`src/rtl/regd_wb_arbiter.sv`:
```
// ---------------------------------------------------------------------------
// regd_wb_arbiter
//
// Shares the single register-file write port between the execute stage's
// direct writeback and load-queue return data. Tracks which registers still
// wait on an outstanding load, reports RAW/WAW hazards to the decoder, and
// stalls the decoder when load returns have been starved too long.
//
// Ports
//   clk_i, resetb_i        clock, asynchronous active-low reset
//   clk_en_i               global enable; low freezes all state and grants
//   ex_regd_*_i            EX writeback request (never back-pressured)
//   ex_lq_wr_i,
//   ex_lq_regd_addr_i      load pushed to the load queue and its destination
//   lq_dav_i, lq_regd_*_i  load return request, destination and data
//   lq_ack_o               load return accepted this cycle
//   rf_wr_o/addr_o/data_o  registered register-file write port
//   ids_rs1/rs2/rd_addr_i  operands of the instruction being decoded
//   ids_hazard_o           decoded instruction touches a pending-load register
//   ids_stall_o            decoder must not issue (load-return starvation)
// ---------------------------------------------------------------------------
module regd_wb_arbiter #(
  parameter int C_XLEN       = 32,
  parameter int C_STARVE_MAX = 4
) (
  input  logic              clk_i,
  input  logic              resetb_i,
  input  logic              clk_en_i,
  input  logic              ex_regd_wr_i,
  input  logic [4:0]        ex_regd_addr_i,
  input  logic [C_XLEN-1:0] ex_regd_data_i,
  input  logic              ex_lq_wr_i,
  input  logic [4:0]        ex_lq_regd_addr_i,
  input  logic              lq_dav_i,
  output logic              lq_ack_o,
  input  logic [4:0]        lq_regd_addr_i,
  input  logic [C_XLEN-1:0] lq_regd_data_i,
  output logic              rf_wr_o,
  output logic [4:0]        rf_addr_o,
  output logic [C_XLEN-1:0] rf_data_o,
  input  logic [4:0]        ids_rs1_addr_i,
  input  logic [4:0]        ids_rs2_addr_i,
  input  logic [4:0]        ids_rd_addr_i,
  output logic              ids_hazard_o,
  output logic              ids_stall_o
);

  localparam logic [3:0] LP_STARVE_MAX = 4'(C_STARVE_MAX);

  // -------------------------------------------------------------------------
  // Grant: EX always wins, LQ only gets the port when EX is idle.
  // -------------------------------------------------------------------------
  logic              w_ex_gnt;
  logic              w_lq_gnt;
  logic              w_any_gnt;
  logic [4:0]        w_gnt_addr;
  logic [C_XLEN-1:0] w_gnt_data;

  assign w_ex_gnt   = clk_en_i & ex_regd_wr_i;
  assign w_lq_gnt   = clk_en_i & lq_dav_i & ~ex_regd_wr_i;
  assign w_any_gnt  = w_ex_gnt | w_lq_gnt;
  assign w_gnt_addr = w_ex_gnt ? ex_regd_addr_i : lq_regd_addr_i;
  assign w_gnt_data = w_ex_gnt ? ex_regd_data_i : lq_regd_data_i;

  // Held at 0 while reset is asserted so the LSQ never sees an accept for a
  // return that the (resetting) write port would drop.
  assign lq_ack_o = resetb_i & w_lq_gnt;

  // -------------------------------------------------------------------------
  // Registered write port. Address/data hold without a grant; a grant to x0
  // still loads them but never raises the strobe.
  // -------------------------------------------------------------------------
  logic              r_rf_wr;
  logic [4:0]        r_rf_addr;
  logic [C_XLEN-1:0] r_rf_data;
  logic              r_src_lq;

  // NOTE: sequential state uses non-blocking (<=) so every flop samples the
  // pre-edge values; combinational blocks below use blocking (=).
  always_ff @(posedge clk_i or negedge resetb_i) begin
    if (!resetb_i) begin
      r_rf_wr   <= 1'b0;
      r_rf_addr <= '0;
      r_rf_data <= '0;
      r_src_lq  <= 1'b0;
    end else if (clk_en_i) begin
      r_rf_wr  <= w_any_gnt & (w_gnt_addr != 5'd0);
      r_src_lq <= w_lq_gnt;
      if (w_any_gnt) begin
        r_rf_addr <= w_gnt_addr;
        r_rf_data <= w_gnt_data;
      end
    end
  end

  assign rf_wr_o   = r_rf_wr;
  assign rf_addr_o = r_rf_addr;
  assign rf_data_o = r_rf_data;

  // -------------------------------------------------------------------------
  // Pending-load scoreboard. A bit clears only after the LQ data has actually
  // been written (registered strobe), so the hazard cannot drop early. A new
  // load to the same register in that cycle re-sets the bit (set wins).
  // -------------------------------------------------------------------------
  logic [31:0] r_pend;
  logic [31:0] w_pend_nxt;

  // NOTE: every variable written in always_comb gets a default first, so no
  // path can leave it unassigned and infer a latch.
  always_comb begin
    w_pend_nxt = r_pend;
    if (r_rf_wr && r_src_lq) w_pend_nxt[r_rf_addr] = 1'b0;
    if (ex_lq_wr_i)          w_pend_nxt[ex_lq_regd_addr_i] = 1'b1;
    w_pend_nxt[0] = 1'b0;
  end

  // NOTE: the scoreboard is a flop vector, not a RAM, and must be reset:
  // the LSQ is cleared by the same reset, so pending loads are forgotten.
  always_ff @(posedge clk_i or negedge resetb_i) begin
    if (!resetb_i)     r_pend <= '0;
    else if (clk_en_i) r_pend <= w_pend_nxt;
  end

  // -------------------------------------------------------------------------
  // Hazard: a nonzero operand hits a pending bit, or the load being pushed
  // this very cycle (bypass for the one cycle before pend shows it).
  // -------------------------------------------------------------------------
  function automatic logic f_hit(input logic [4:0]  a,
                                 input logic [31:0] pend,
                                 input logic        byp_vld,
                                 input logic [4:0]  byp_addr);
    return (a != 5'd0) && (pend[a] || (byp_vld && (byp_addr == a)));
  endfunction

  logic w_rs1_hit;
  logic w_rs2_hit;
  logic w_rd_hit;

  assign w_rs1_hit = f_hit(ids_rs1_addr_i, r_pend, ex_lq_wr_i, ex_lq_regd_addr_i);
  assign w_rs2_hit = f_hit(ids_rs2_addr_i, r_pend, ex_lq_wr_i, ex_lq_regd_addr_i);
  assign w_rd_hit  = f_hit(ids_rd_addr_i,  r_pend, ex_lq_wr_i, ex_lq_regd_addr_i);

  assign ids_hazard_o = resetb_i & (w_rs1_hit | w_rs2_hit | w_rd_hit);

  // -------------------------------------------------------------------------
  // Starvation: count consecutive enabled cycles with an unaccepted return.
  // The stall rises on the same edge the count reaches its limit and falls
  // on the edge that accepts the return.
  // -------------------------------------------------------------------------
  logic [3:0] r_starve;
  logic [3:0] w_starve_nxt;
  logic       r_stall;

  always_comb begin
    w_starve_nxt = 4'd0;
    if (lq_dav_i && !w_lq_gnt) begin
      w_starve_nxt = (r_starve >= LP_STARVE_MAX) ? LP_STARVE_MAX
                                                 : r_starve + 4'd1;
    end
  end

  always_ff @(posedge clk_i or negedge resetb_i) begin
    if (!resetb_i) begin
      r_starve <= 4'd0;
      r_stall  <= 1'b0;
    end else if (clk_en_i) begin
      r_starve <= w_starve_nxt;
      if (w_lq_gnt)                            r_stall <= 1'b0;
      else if (w_starve_nxt == LP_STARVE_MAX) r_stall <= 1'b1;
    end
  end

  assign ids_stall_o = r_stall;

endmodule

```
`config.mk`:
```
export PLATFORM = asap7
export DESIGN_NAME = regd_wb_arbiter
export DESIGN_NICKNAME = d
export VERILOG_FILES = /design/src/rtl/regd_wb_arbiter.sv
export SDC_FILE = /design/constraint.sdc
export NUM_CORES = 1
export LEC_CHECK = 0
export ABC_AREA = 1
export BUFFER_PORTS_ARGS = -buffer_cell BUFx2_ASAP7_75t_R
export CAP_MARGIN = 0
export CELL_PAD_IN_SITES_DETAIL_PLACEMENT = 2
export CELL_PAD_IN_SITES_GLOBAL_PLACEMENT = 2
export CORE_MARGIN = 1
export CORE_UTILIZATION = 35
export CORNER = TC
export DETAILED_ROUTE_END_ITERATION = 7
export GPL_ROUTABILITY_DRIVEN = 1
export PLACE_DENSITY_LB_ADDON = 0.1
export SLEW_MARGIN = 30
export SYNTH_ARGS = -nofsm -noshare
export SYNTH_HDL_FRONTEND = slang
export SYNTH_SLANG_ARGS = --single-unit
```
`constraint.sdc`:
```
# times in ps, capacitances in fF
create_clock -name clk_i -period 270 [get_ports clk_i]
set_clock_uncertainty 10 [all_clocks]
set_input_delay 27 -clock clk_i [delete_from_list [all_inputs] [get_ports clk_i]]
set_output_delay 27 -clock clk_i [all_outputs]
set_load 2 [all_outputs]
```
* Word level (Yosys, flattened, before mapping)
Cells that the tools add are included.
Operators by class: add/subtract/negate cells 1, order comparisons 8, equality and inequality tests 4, multiplexer cells 18, bitwise gates (word level) 13, reductions and logical operators 21
Operators with widths (count):
- 2-to-1 mux 32 bit | 3
- AND 32 bit | 1
- NOT 32 bit | 1
- OR 32 bit | 1
- less-than comparator 5 x 6 -> 1 bit (second input constant) | 5
- nonzero test 5 bit | 4
- binary-select mux 1 bit (select 5 bit) | 3
- == test 5 bit | 3
- demux 1 bit (select 5 bit) | 2
- >= comparator 5 x 1 -> 1 bit (second input constant) | 2
- logical AND 1 bit | 10
- 2-to-1 mux 4 bit | 2
- 2-to-1 mux 1 bit | 7
- AND 1 bit | 6
- 2-to-1 mux 5 bit | 1
- adder 4 x 1 -> 4 bit (second input constant) | 1
- == test 4 x 3 -> 1 bit (second input constant) | 1
- >= comparator 4 x 3 -> 1 bit (second input constant) | 1
- AND reduction 2 bit | 2
- logical OR 1 bit | 3
- OR 1 bit | 3
- nonzero test 2 bit | 1
- logical NOT 1 bit | 1
- NOT 1 bit | 1
Storage, ports and cells: register bits after elaboration 75, input port bits 100, output and inout bits 41, logic and storage cells 72

* Logic depth before layout (Yosys ltp)
Gate-level depths: netlist (run 1).
depth in word-level cells 9, depth in mapped cells 11, mapped depth without buffers 10

* Worst setup path after synthesis (run 1)
OpenSTA, ideal clock, no wires.
path type register to output, from register r_pend[20], to output ids_hazard_o, data arrival time 202.6 ps, required time 233.0 ps, setup slack 30.4 ps, cell stages (with the launch flop) 10, buffers on the path 0, path through DFFASRHQNx1 -> NAND2x1 -> AOI21x1 -> AOI21x1 -> OAI21x1 -> NAND2x1 -> NAND2x1 -> AOI21x1 -> AOI21x1 -> AOI21x1
Between the ends: word-level cells in the longest chain between the ends 7, elaborated cells between the ends (all ways) 15, those cells by class mux (6); bitwise (3); reduce/logical (6)
RTL lines:
- start: declaration | line 105 | logic [31:0] r_pend;
- start signal: assignment | line 121 | else if (clk_en_i) r_pend <= w_pend_nxt;
- binary-select mux 1 bit (select 5 bit) | line 132 | return (a != 5'd0) && (pend[a] || (byp_vld && (byp_addr == a)));
- 2-to-1 mux 1 bit (not written as such) | line 132
- logical OR 1 bit | line 132
- logical AND 1 bit | line 132
- OR 1 bit | line 143 | assign ids_hazard_o = resetb_i & (w_rs1_hit | w_rs2_hit | w_rd_hit);
- OR 1 bit (*) | line 143
- AND 1 bit (*) | line 143
- end: declaration | line 44 | output logic ids_hazard_o,
Every way passes the cells marked *; elsewhere a longest branch is shown, timed or not. The select of a mux whose other input is x is not followed.

* Final worst setup path (run 1)
from register r_pend[27], to output ids_hazard_o
Same word-level chain as after synthesis.

==> results of run 1 <==
## registers in the layout (all words and copies together), names as in the netlist
signal,flops
rf_data_o,32
r_pend,31
rf_addr_o,5
r_starve,3
ids_stall_o,1
r_src_lq,1
rf_wr_o,1
## report_power, final
part	switching (mW)	internal, mW	leakage [nW]
logic	0.226	0.219	61.1
clock network	0.134	0.0740	1.87
registers	0.0447	0.336	13.3
total	0.405	0.629	76.3
## tightest hold or removal path, delay by kind of cell
kind,cells,cell delay (ps)
buffers and inverters,2,39
AO/OA/AOI/OAI,1,10
AND/OR/NAND/NOR,1,22
## through the flow
| stage | instances | cell area, um^2 | util | TNS, ps | hold slack (ps) |
|---|---|---|---|---|---|
| after CTS | 1074 | 106 | 0.478 | -80.6 | 2.02 |
| final | 1079 | 107 | 0.482 | -75.8 | 3.02 |
| after floorplan | 694 | 81.7 | - | 0 | -4.16 |
| after detailed placement | 961 | 97.1 | 0.439 | -10.6 | 45.0 |
| after global routing | 1079 | 107 | 0.482 | -88.3 | 2.57 |
| after global placement | 961 | 97.1 | 0.439 | -7.46 | 44.1 |
## logic make-up (layout without fill, tap and decap cells)
logic type                count (synthesis)  in the layout
AOI/OAI and AO/OA                       231            231
buffers and inverters                   141            416
and+or+nand+nor                         159            159
other                                     1             74
xor gates and xnor gates                 15             15
DFF                                      74             74
## worst min-delay path by stage
stage | startpoint | to | slack, ps | depth (start not counted)
after floorplan | resetb_i | ids_stall_o | -4 | 0
after global placement | ex_regd_data_i[30] | rf_data_o[30] | 44 | 2
after detailed placement | ex_regd_data_i[31] | rf_data_o[31] | 45 | 2
after CTS | ex_lq_regd_addr_i[1] | r_pend[27] | 2 | 4
after global routing | ex_lq_regd_addr_i[1] | r_pend[27] | 3 | 4
final | ex_lq_regd_addr_i[1] | r_pend[27] | 3 | 4
## synthesized netlist by cell type, drive strengths merged, types with 5 or more instances
master and count:
AO221 11, BUF 38, AO22 22, OA21 18, AO21 77, INV 103
AOI211 8, AND2 19, DFFASRHQN 74, AOI21 34, NAND2 22, OAI21 53
XOR2 15, AO32 8, AND3 39, OR4 5, OR3 33, NOR2 36
## layer usage
metal / vias to the layer above / track usage / part of all wire
M1: 2728 / - / -
M5: 0 / 0.0248 / 0.025
M7: - / 0 / 0
M3: 399 / 0.270 / 0.55
M2: 4160 / 0.237 / 0.35
M6: 0 / 0 / 0
M4: 84 / 0.0346 / 0.075
## layout make-up
cell class	count	area share
Clock inverter	7	0.00615
Tap cell	110	0.0301
Tie cell	74	0.0303
Clock buffer	9	0.00861
Timing Repair Buffer	297	0.222
Inverter	103	0.0439
Sequential cell	74	0.263
Multi-Input combinational cell	405	0.396
## repair_timing
| item | 4_1_cts | 5_1_grt |
|---|---|---|
| endpoints found under the hold margin | 49 | 22 |
| endpoints found under the setup margin | 1 | 1 |
| pin swaps | 10 | 7 |
| hold buffers | 95 | 2 |
| resized for setup | 2 | 0 |
| setup buffers | 2 | 1 |
==> flow_summary.yaml, run 1 <==
setup_path:
  worstPathCellList: "AOI21x1 -> AOI21x1 -> OAI21x1 -> NAND2x1 -> NAND2x1 -> NAND2x1 -> AOI21x1 -> AOI21x1 -> AOI21x1 -> BUFx3"
  worst_path_largest_cell_delay_ps: 80
  crit_start: "r_pend[27]"
  setup.reg_to_reg.worst_slack_ps: 14
  critical_path.max_fanout: 4
  logic_depth_of_the_worst_setup_path_including_buffers: 10
  cp_num_buf_inv: 1
  worst_r2r_startpoint: "rf_wr_o"
  critical_path.top_delay_family: "compound AO/OA/AOI/OAI gates"
  setup.worst_path.end_class: "primary output"
  cp_slowest_cell: "DFFASRHQNx1_ASAP7_75t_R"
  cp.required_ps: 233
  arrival_ps: 309
  setup.worst_path.end: "ids_hazard_o"
  worst_path_most_repeated_cell: "AOI21x1_ASAP7_75t_R"
  r2r-end: "r_pend[10]"
  worstRegToRegCells: 5
  setup.worst_path.class: "flip-flop to primary output"
  worstSetupStartpointType: "flip-flop"
sta:
  timing_hold_violations_final: 0
  setup_ws_ps: -75.8
  final_report_max_slew_violation_count: 0
  finalSetupViolCount: 1
  finalCritPeriodShare: 1.28
  max_slew.worst_pin.slew_ps: 94.5
  max_clock_freq_mhz: 2890
  final_period_minus_worst_setup_slack_ps: 346
  max_slew_margin: 0.705
  setup_repair_after_global_routing_missed_its_margin: "yes"
placed_design:
  place.gp.congestion: 0.627
  place_worst_setup_slack_ps: -10.6
  io_buffers: 140
  detailedPlacementHpwl_mm: 2.05
synthesis:
  ys.warnings.count: 1
  yosys.area_share.simple: 0.182
  cell_taking_the_most_area_after_synthesis: "DFFASRHQNx1_ASAP7_75t_R"
  dominant_combinational_cell_family_by_area_after_synthesis: "compound AO/OA/AOI/OAI gates"
  synth_cell_type_count: 30
  synth.yosys.seq_area_share: 0.357
  synth_area_leaders: "DFFASRHQNx1_ASAP7_75t_R, AO21x1_ASAP7_75t_R, OAI21x1_ASAP7_75t_R, INVx1_ASAP7_75t_R, AOI21x1_ASAP7_75t_R"
  ys_ff_latch: 74
  netlist_area_um2: 78.5
  asyncSetResetFlopFracSynth: 1.00
  dominantRegCellSynth: "DFFASRHQNx1_ASAP7_75t_R"
  netlist_instances: 621
  yosysTopAreaCellShare: 0.357
  area_share_of_fa_ha_maj_cells_after_synthesis: 0
  synth-compound-area-share: 0.325
  synth_area_per_cell_um2: 0.126
  synth_xor_xnor_area_share: 0.0306
drt:
  post_drt_via_cell_ratio: 6.83
  antenna_violating_nets_post_route: 0
  detail_route.first_pass.iterations: 3
  routed-via-count: 7371
  drc: 0
  wl_m4_um: 213
  dr_iter_0_viols: 115
  drt-wirelength-per-cell_um: 2.63
  wl_m2_um: 990
  m3_wirelength_mm: 1.56
  finalWirelength_mm: 2.84
floorplan:
  initial_core_util: 0.355
  floorplan.core_area_um2: 221
  die_ar_um2: 288
  num_rows: 55
  die_x_um: 17.0
  die-height_um: 17.0
  boundaryPins: 141
clock_tree:
  tritoncts: "done"
  ctsLongestPathBuffers: 2
  clock_latency_ps: 66
  clkSinkCount: 74
  cts.htree.levels: 3
  path_clk_slew_ps: 29
  cts-buffers-inserted: 9
  cts-root-buf: "BUFx4_ASAP7_75t_R"
power:
  power_density_nw_per_um2: 9690
  max-vdd-ir-drop_mv: 2.68
  power_total_mw: 1.03
  p_leak_nw: 76.3
grt:
  grt_overflow: 0
  first_global_vias: 7394
  grtUsageTotal: 0.118
  wire_length_of_the_first_global_routing_pass_mm: 4.18
  pin_count_of_the_biggest_net_entering_global_routing: 75
min_path:
  worstHoldPathType: "input port to flip-flop"
finish:
  regArea_um2: 28.1
  drive_gt1_frac: 0.387
  most-common-layout-cells: "BUFx2_ASAP7_75t_R, INVx1_ASAP7_75t_R, AO21x1_ASAP7_75t_R"
  most_frequent_standard_cell_in_the_layout_excluding_fill_and_tap_cells: "BUFx2_ASAP7_75t_R"
  multi_input_area_um2: 42.3
  total_nets_final: 1064
  diodes: 0
  synthToLayoutAreaGrowth_pct: 35.9
  fillers: 1616
outcome:
  outcome: "finished, violations left"
  failed_checks: "negative setup slack"
job:
  max_cap_viol_count: 0
(Power assumes the default switching activity.)
==> inputs of run 2 (changes only) <==
- GPL_TIMING_DRIVEN: not set -> 0
- REMOVE_ABC_BUFFERS: not set -> 1
==> run 2 against run 1 <==
Compared with the run above: the flow still finishes with violations (negative setup slack); clock power about the same; flip-flop and latch count unchanged; core utilization fell by 2.3 points; first-iteration DRC count rose by 4.3%; critical endpoint unchanged.
==> flow_summary.yaml, run 2 (synthesis results as in run 1) <==
floorplan:
  die_ar_um2: 288
  boundaryPins: 141
  initial_core_util: 0.355
  die-height_um: 17.0
  num_rows: 55
  floorplan.core_area_um2: 221
  die_x_um: 17.0
finish:
  total_nets_final: 1011
  synthToLayoutAreaGrowth_pct: 29.4
  most-common-layout-cells: "BUFx2_ASAP7_75t_R, INVx1_ASAP7_75t_R, AO21x1_ASAP7_75t_R"
  fin_util: 0.459
  fillers: 1587
  largest_register_ffs: 32
  diodes: 0
  drive_gt1_frac: 0.353
  layout.cell_area.non_filler_um2: 102
  finish.cell_count_without_fillers: 1026
  most_frequent_standard_cell_in_the_layout_excluding_fill_and_tap_cells: "BUFx2_ASAP7_75t_R"
drt:
  route.top_layer_used: "M5"
  drc: 0
  detail_route.first_pass.iterations: 3
  dr_iter_0_viols: 120
  wl_m2_um: 894
  post_drt_via_cell_ratio: 6.76
  routed-via-count: 6938
  finalWirelength_mm: 2.62
  m3_wirelength_mm: 1.40
  wl_m4_um: 241
  antenna_violating_nets_post_route: 0
  drt-wirelength-per-cell_um: 2.55
setup_path:
  worstRegToRegCells: 5
  setup.worst_path.class: "flip-flop to primary output"
  critical_path.max_fanout: 4
  cp.required_ps: 233
  setup.worst_path.end_class: "primary output"
  worst_r2r_startpoint: "r_src_lq"
  setup.worst_path.end: "ids_hazard_o"
  setup.reg_to_reg.worst_slack_ps: 26
  crit_start: "r_pend[9]"
  arrival_ps: 311
  r2r-end: "r_pend[10]"
  worstSetupStartpointType: "flip-flop"
sta:
  setup_repair_after_global_routing_missed_its_margin: "yes"
  final_report_max_slew_violation_count: 0
  max_slew_margin: 0.401
  timing_hold_violations_final: 0
  finalSetupViolCount: 1
  max_slew.worst_pin.slew_ps: 192
  finalCritPeriodShare: 1.29
  timing.hold.ws_ps: 3.71
  setup_ws_ps: -77.5
  max_clock_freq_mhz: 2880
  final_period_minus_worst_setup_slack_ps: 348
clock_tree:
  clkSinkCount: 74
  cts-buffers-inserted: 9
  ctsLongestPathBuffers: 2
  cts-root-buf: "BUFx4_ASAP7_75t_R"
  path_clk_slew_ps: 23
  clock_latency_ps: 65
  cts.htree.levels: 3
  tritoncts: "done"
placed_design:
  place.detailed.instances: 908
  place_worst_setup_slack_ps: -123
  io_buffers: 140
  place.gp.congestion: 0.564
  cell_area_after_placement_um2: 92.3
  detailedPlacementHpwl_mm: 1.85
power:
  max-vdd-ir-drop_mv: 2.35
  p_leak_nw: 68.5
  power_density_nw_per_um2: 9690
outcome:
  outcome: "finished, violations left"
  failed_checks: "negative setup slack"
grt:
  pin_count_of_the_biggest_net_entering_global_routing: 39
  wire_length_of_the_first_global_routing_pass_mm: 3.99
  first_global_vias: 7266
  grtUsageTotal: 0.112
  grt_overflow: 0
min_path:
  worstHoldPathType: "input port to flip-flop"
job:
  max_cap_viol_count: 0
## run 2: cell type report
| cell class | count | area, um^2 | area share |
|---|---|---|---|
| sequential | 74 | 28.1 | 0.276 |
| multi-input combinational | 406 | 42.4 | 0.417 |
| tie | 74 | 3.24 | 0.0319 |
| clock inverter | 4 | 0.306 | 0.00301 |
| timing repair buffer | 243 | 18.3 | 0.181 |
| inverter | 103 | 4.71 | 0.0463 |
| tap | 110 | 3.21 | 0.0316 |
| clock buffer | 12 | 1.34 | 0.0132 |
## run 2: routing by layer
metal,up-vias,global-route usage
M2,3859,0.216
M6,0,0
M4,77,0.0455
M3,379,0.251
M7,-,0
M1,2623,-
M5,0,0.0265
## run 2: what timing repair did
action | 4_1_cts | 5_1_grt
setup buffers | 6 | 1
endpoints found under the hold margin | 78 | 23
pin swaps | 7 | 1
endpoints found under the setup margin | 38 | 2
gates cloned | 0 | 1
gates resized for setup | 3 | 1
hold buffers | 90 | 4
## run 2: worst max-delay path, stage by stage, from the launching register on
cell	delay, ps
DFFASRHQNx1_ASAP7_75t_R	84
NAND2x1_ASAP7_75t_R	23
OAI21x1_ASAP7_75t_R	16
NOR3x1_ASAP7_75t_R	16
NOR2x1_ASAP7_75t_R	17
NAND2x1_ASAP7_75t_R	14
NAND2x1_ASAP7_75t_R	11
AOI21x1_ASAP7_75t_R	17
AOI21x1_ASAP7_75t_R	13
AOI21x1_ASAP7_75t_R	13
BUFx3_ASAP7_75t_R	20
## run 2: worst min path at each step
stage                             startpoint             to  cells after the start
final                           ex_regd_wr_i    r_starve[1]                      3
after global routing            ex_regd_wr_i    r_starve[1]                      3
after CTS                           resetb_i  rf_data_o[23]                      1
after detailed placement            resetb_i  rf_data_o[23]                      1
after global placement    ex_regd_data_i[26]  rf_data_o[26]                      2
after floorplan                     resetb_i    ids_stall_o                      0
## run 2: power breakdown
| group | total [mW] | internal [mW] | switching, mW |
|---|---|---|---|
| Combinational | 0.389 | 0.185 | 0.204 |
| Clock | 0.211 | 0.0943 | 0.117 |
| Sequential | 0.384 | 0.336 | 0.0481 |
| Total | 0.984 | 0.615 | 0.369 |
## run 2: metrics by stage
stage / TNS, ps / total power [mW]
6_report: -77.5 / 0.984
5_1_grt: -93.0 / 1.02
4_1_cts: -76.5 / 0.981
3_5_place_dp: -3354 / 0.734
3_3_place_gp: -3973 / 0.724
2_1_floorplan: 0 / 0.616
==> inputs of run 3 (changes only) <==
- CORE_ASPECT_RATIO: not set -> 0.6
- clock period: 270 -> 410 ps (I/O delays scaled with it)
==> run 3 against run 2 <==
Compared with the run above: the flow now finishes without violations; sequential share of layout area increased by 1.4 points; global-route usage decreased by 0.40 points; die area increased by 0.68%; register-to-register slack improved by 130 ps; critical path depth increased by 2; highest routed layer unchanged; final area decreased by 4.9%; wire length decreased by 1.3%.
==> flow_summary.yaml, run 3 (synthesis results as in run 1) <==
setup_path:
  worstSetupStartpointType: "input port"
  cp.required_ps: 359
  critical_path.max_fanout: 20
  worst_path_largest_cell_delay_ps: 58
  cp_slowest_cell: "BUFx2_ASAP7_75t_R"
  worstPathCellList: "BUFx2 -> INVx3 -> NAND2x1 -> AOI21x1 -> AOI21x1 -> OAI21x1 -> NAND2x1 -> NAND2x1 -> AOI21x1 -> AOI21x1 -> AOI21x1 -> BUFx2"
  worst_path_most_repeated_cell: "AOI21x1_ASAP7_75t_R"
  setup.worst_path.class: "input port to primary output"
  arrival_ps: 329
  setup.worst_path.end_class: "primary output"
  setup.reg_to_reg.worst_slack_ps: 154
drt:
  wl_m2_mm: 1.14
  wl_m4_um: 207
  routed-via-count: 7142
  post_drt_via_cell_ratio: 7.61
  dr_iter_0_viols: 192
  finalWirelength_mm: 2.58
  detail_route.first_pass.iterations: 3
  antenna_violating_nets_post_route: 0
  drc: 0
  m3_wirelength_mm: 1.12
  drt-wirelength-per-cell_um: 2.75
clock_tree:
  ctsLongestPathBuffers: 2
  cts_setup_buffers: 0
  tritoncts: "done"
  cts-buffers-inserted: 9
  cts.htree.levels: 3
  clkSinkCount: 74
  cts-root-buf: "BUFx4_ASAP7_75t_R"
  clock_latency_ps: 65
  ctsResizeCount: 0
  path_clk_slew_ps: 22
min_path:
  worstHoldPathType: "input port to flip-flop"
floorplan:
  die_x_um: 21.3
  die-height_um: 13.6
  floorplan.core_area_um2: 219
  num_rows: 42
  boundaryPins: 141
  initial_core_util: 0.359
  die_ar_um2: 290
outcome:
  outcome: "completed"
power:
  power_density_nw_per_um2: 6740
  p_leak_nw: 64.2
  max-vdd-ir-drop_mv: 2.10
finish:
  diodes: 0
  most_frequent_standard_cell_in_the_layout_excluding_fill_and_tap_cells: "BUFx2_ASAP7_75t_R"
  drive_gt1_frac: 0.304
  largest_register_ffs: 32
  synthToLayoutAreaGrowth_pct: 23.0
  total_nets_final: 949
  multi_input_area_um2: 42.3
  most-common-layout-cells: "BUFx2_ASAP7_75t_R, INVx1_ASAP7_75t_R, AO21x1_ASAP7_75t_R"
  finish.cell_count_without_fillers: 938
  fillers: 1478
  regArea_um2: 28.1
sta:
  final_report_max_slew_violation_count: 0
  max_slew_margin: 0.413
  finalSetupViolCount: 0
  setup_ws_ps: 29.7
  finalCritPeriodShare: 0.927
  max_slew.worst_pin.slew_ps: 188
  setup_total_negative_slack_ps: 0
  timing_hold_violations_final: 0
  max_clock_freq_mhz: 2630
  final_period_minus_worst_setup_slack_ps: 380
  setup_repair_after_global_routing_missed_its_margin: "no"
grt:
  pin_count_of_the_biggest_net_entering_global_routing: 37
  grtUsageTotal: 0.108
  grt_overflow: 0
  first_global_vias: 6790
  wire_length_of_the_first_global_routing_pass_mm: 3.82
placed_design:
  place.gp.congestion: 0.587
  place.detailed.instances: 884
  detailedPlacementHpwl_mm: 2.00
  io_buffers: 140
  place_worst_setup_slack_ps: 31.6
job:
  max_cap_viol_count: 0
-- run 3: what timing repair did --
action | 4_1_cts | 5_1_grt
endpoints found under the hold margin | 36 | 17
hold buffers | 21 | 17
setup endpoints to repair | 0 | 0
-- run 3: area by class of cell --
cell class,count,share of cell area
multi-input cells,405,0.438
flip-flops and latches,74,0.290
repair buffers,182,0.144
inverters,103,0.0484
tie cells,74,0.0335
well taps,84,0.0254
clock buffers,16,0.0207
-- run 3: worst max-delay path: cells and delay by family --
family | cells | cell delay, ps
buffers and inverters | 3 | 128
AO/OA/AOI/OAI | 6 | 92
AND/OR/NAND/NOR | 3 | 57
-- run 3: stage by stage --
stage,hold slack (ps),cell area [um^2],total power [mW],util
floorplan,9.84,78.2,0.405,-
global placement,48.6,90.9,0.479,0.416
detailed placement,45.3,91.8,0.486,0.420
CTS,0.255,95.4,0.650,0.436
global route,0.0673,96.6,0.675,0.442
finish,4.22,96.6,0.651,0.442
-- run 3: power by group --
| part | internal, mW | leakage (nW) | switching [mW] |
|---|---|---|---|
| clock network | 0.0887 | 2.54 | 0.0730 |
| registers | 0.221 | 13.3 | 0.0322 |
| logic | 0.107 | 48.4 | 0.128 |
-- run 3: path summary, 6_finish.rpt --
check,startpoint,to,cells past startpoint
max in group asynchronous,resetb_i,r_pend[24],5
hold reg to reg,ids_stall_o,ids_stall_o,1
min in group asynchronous,resetb_i,ids_stall_o,4
hold / removal,lq_regd_data_i[12],rf_data_o[12],3
setup reg to reg,r_src_lq,r_pend[10],5
setup / recovery,ids_rd_addr_i[0],ids_hazard_o,12
-- run 3: metal layers --
metal | vias to the layer above | track usage | share of wire
M6 | 0 | 0 | 0
M7 | - | 0 | 0
M4 | 123 | 0.0300 | 0.080
M5 | 0 | 0.0287 | 0.044
M1 | 2498 | - | -
M3 | 457 | 0.193 | 0.43
M2 | 4064 | 0.275 | 0.44
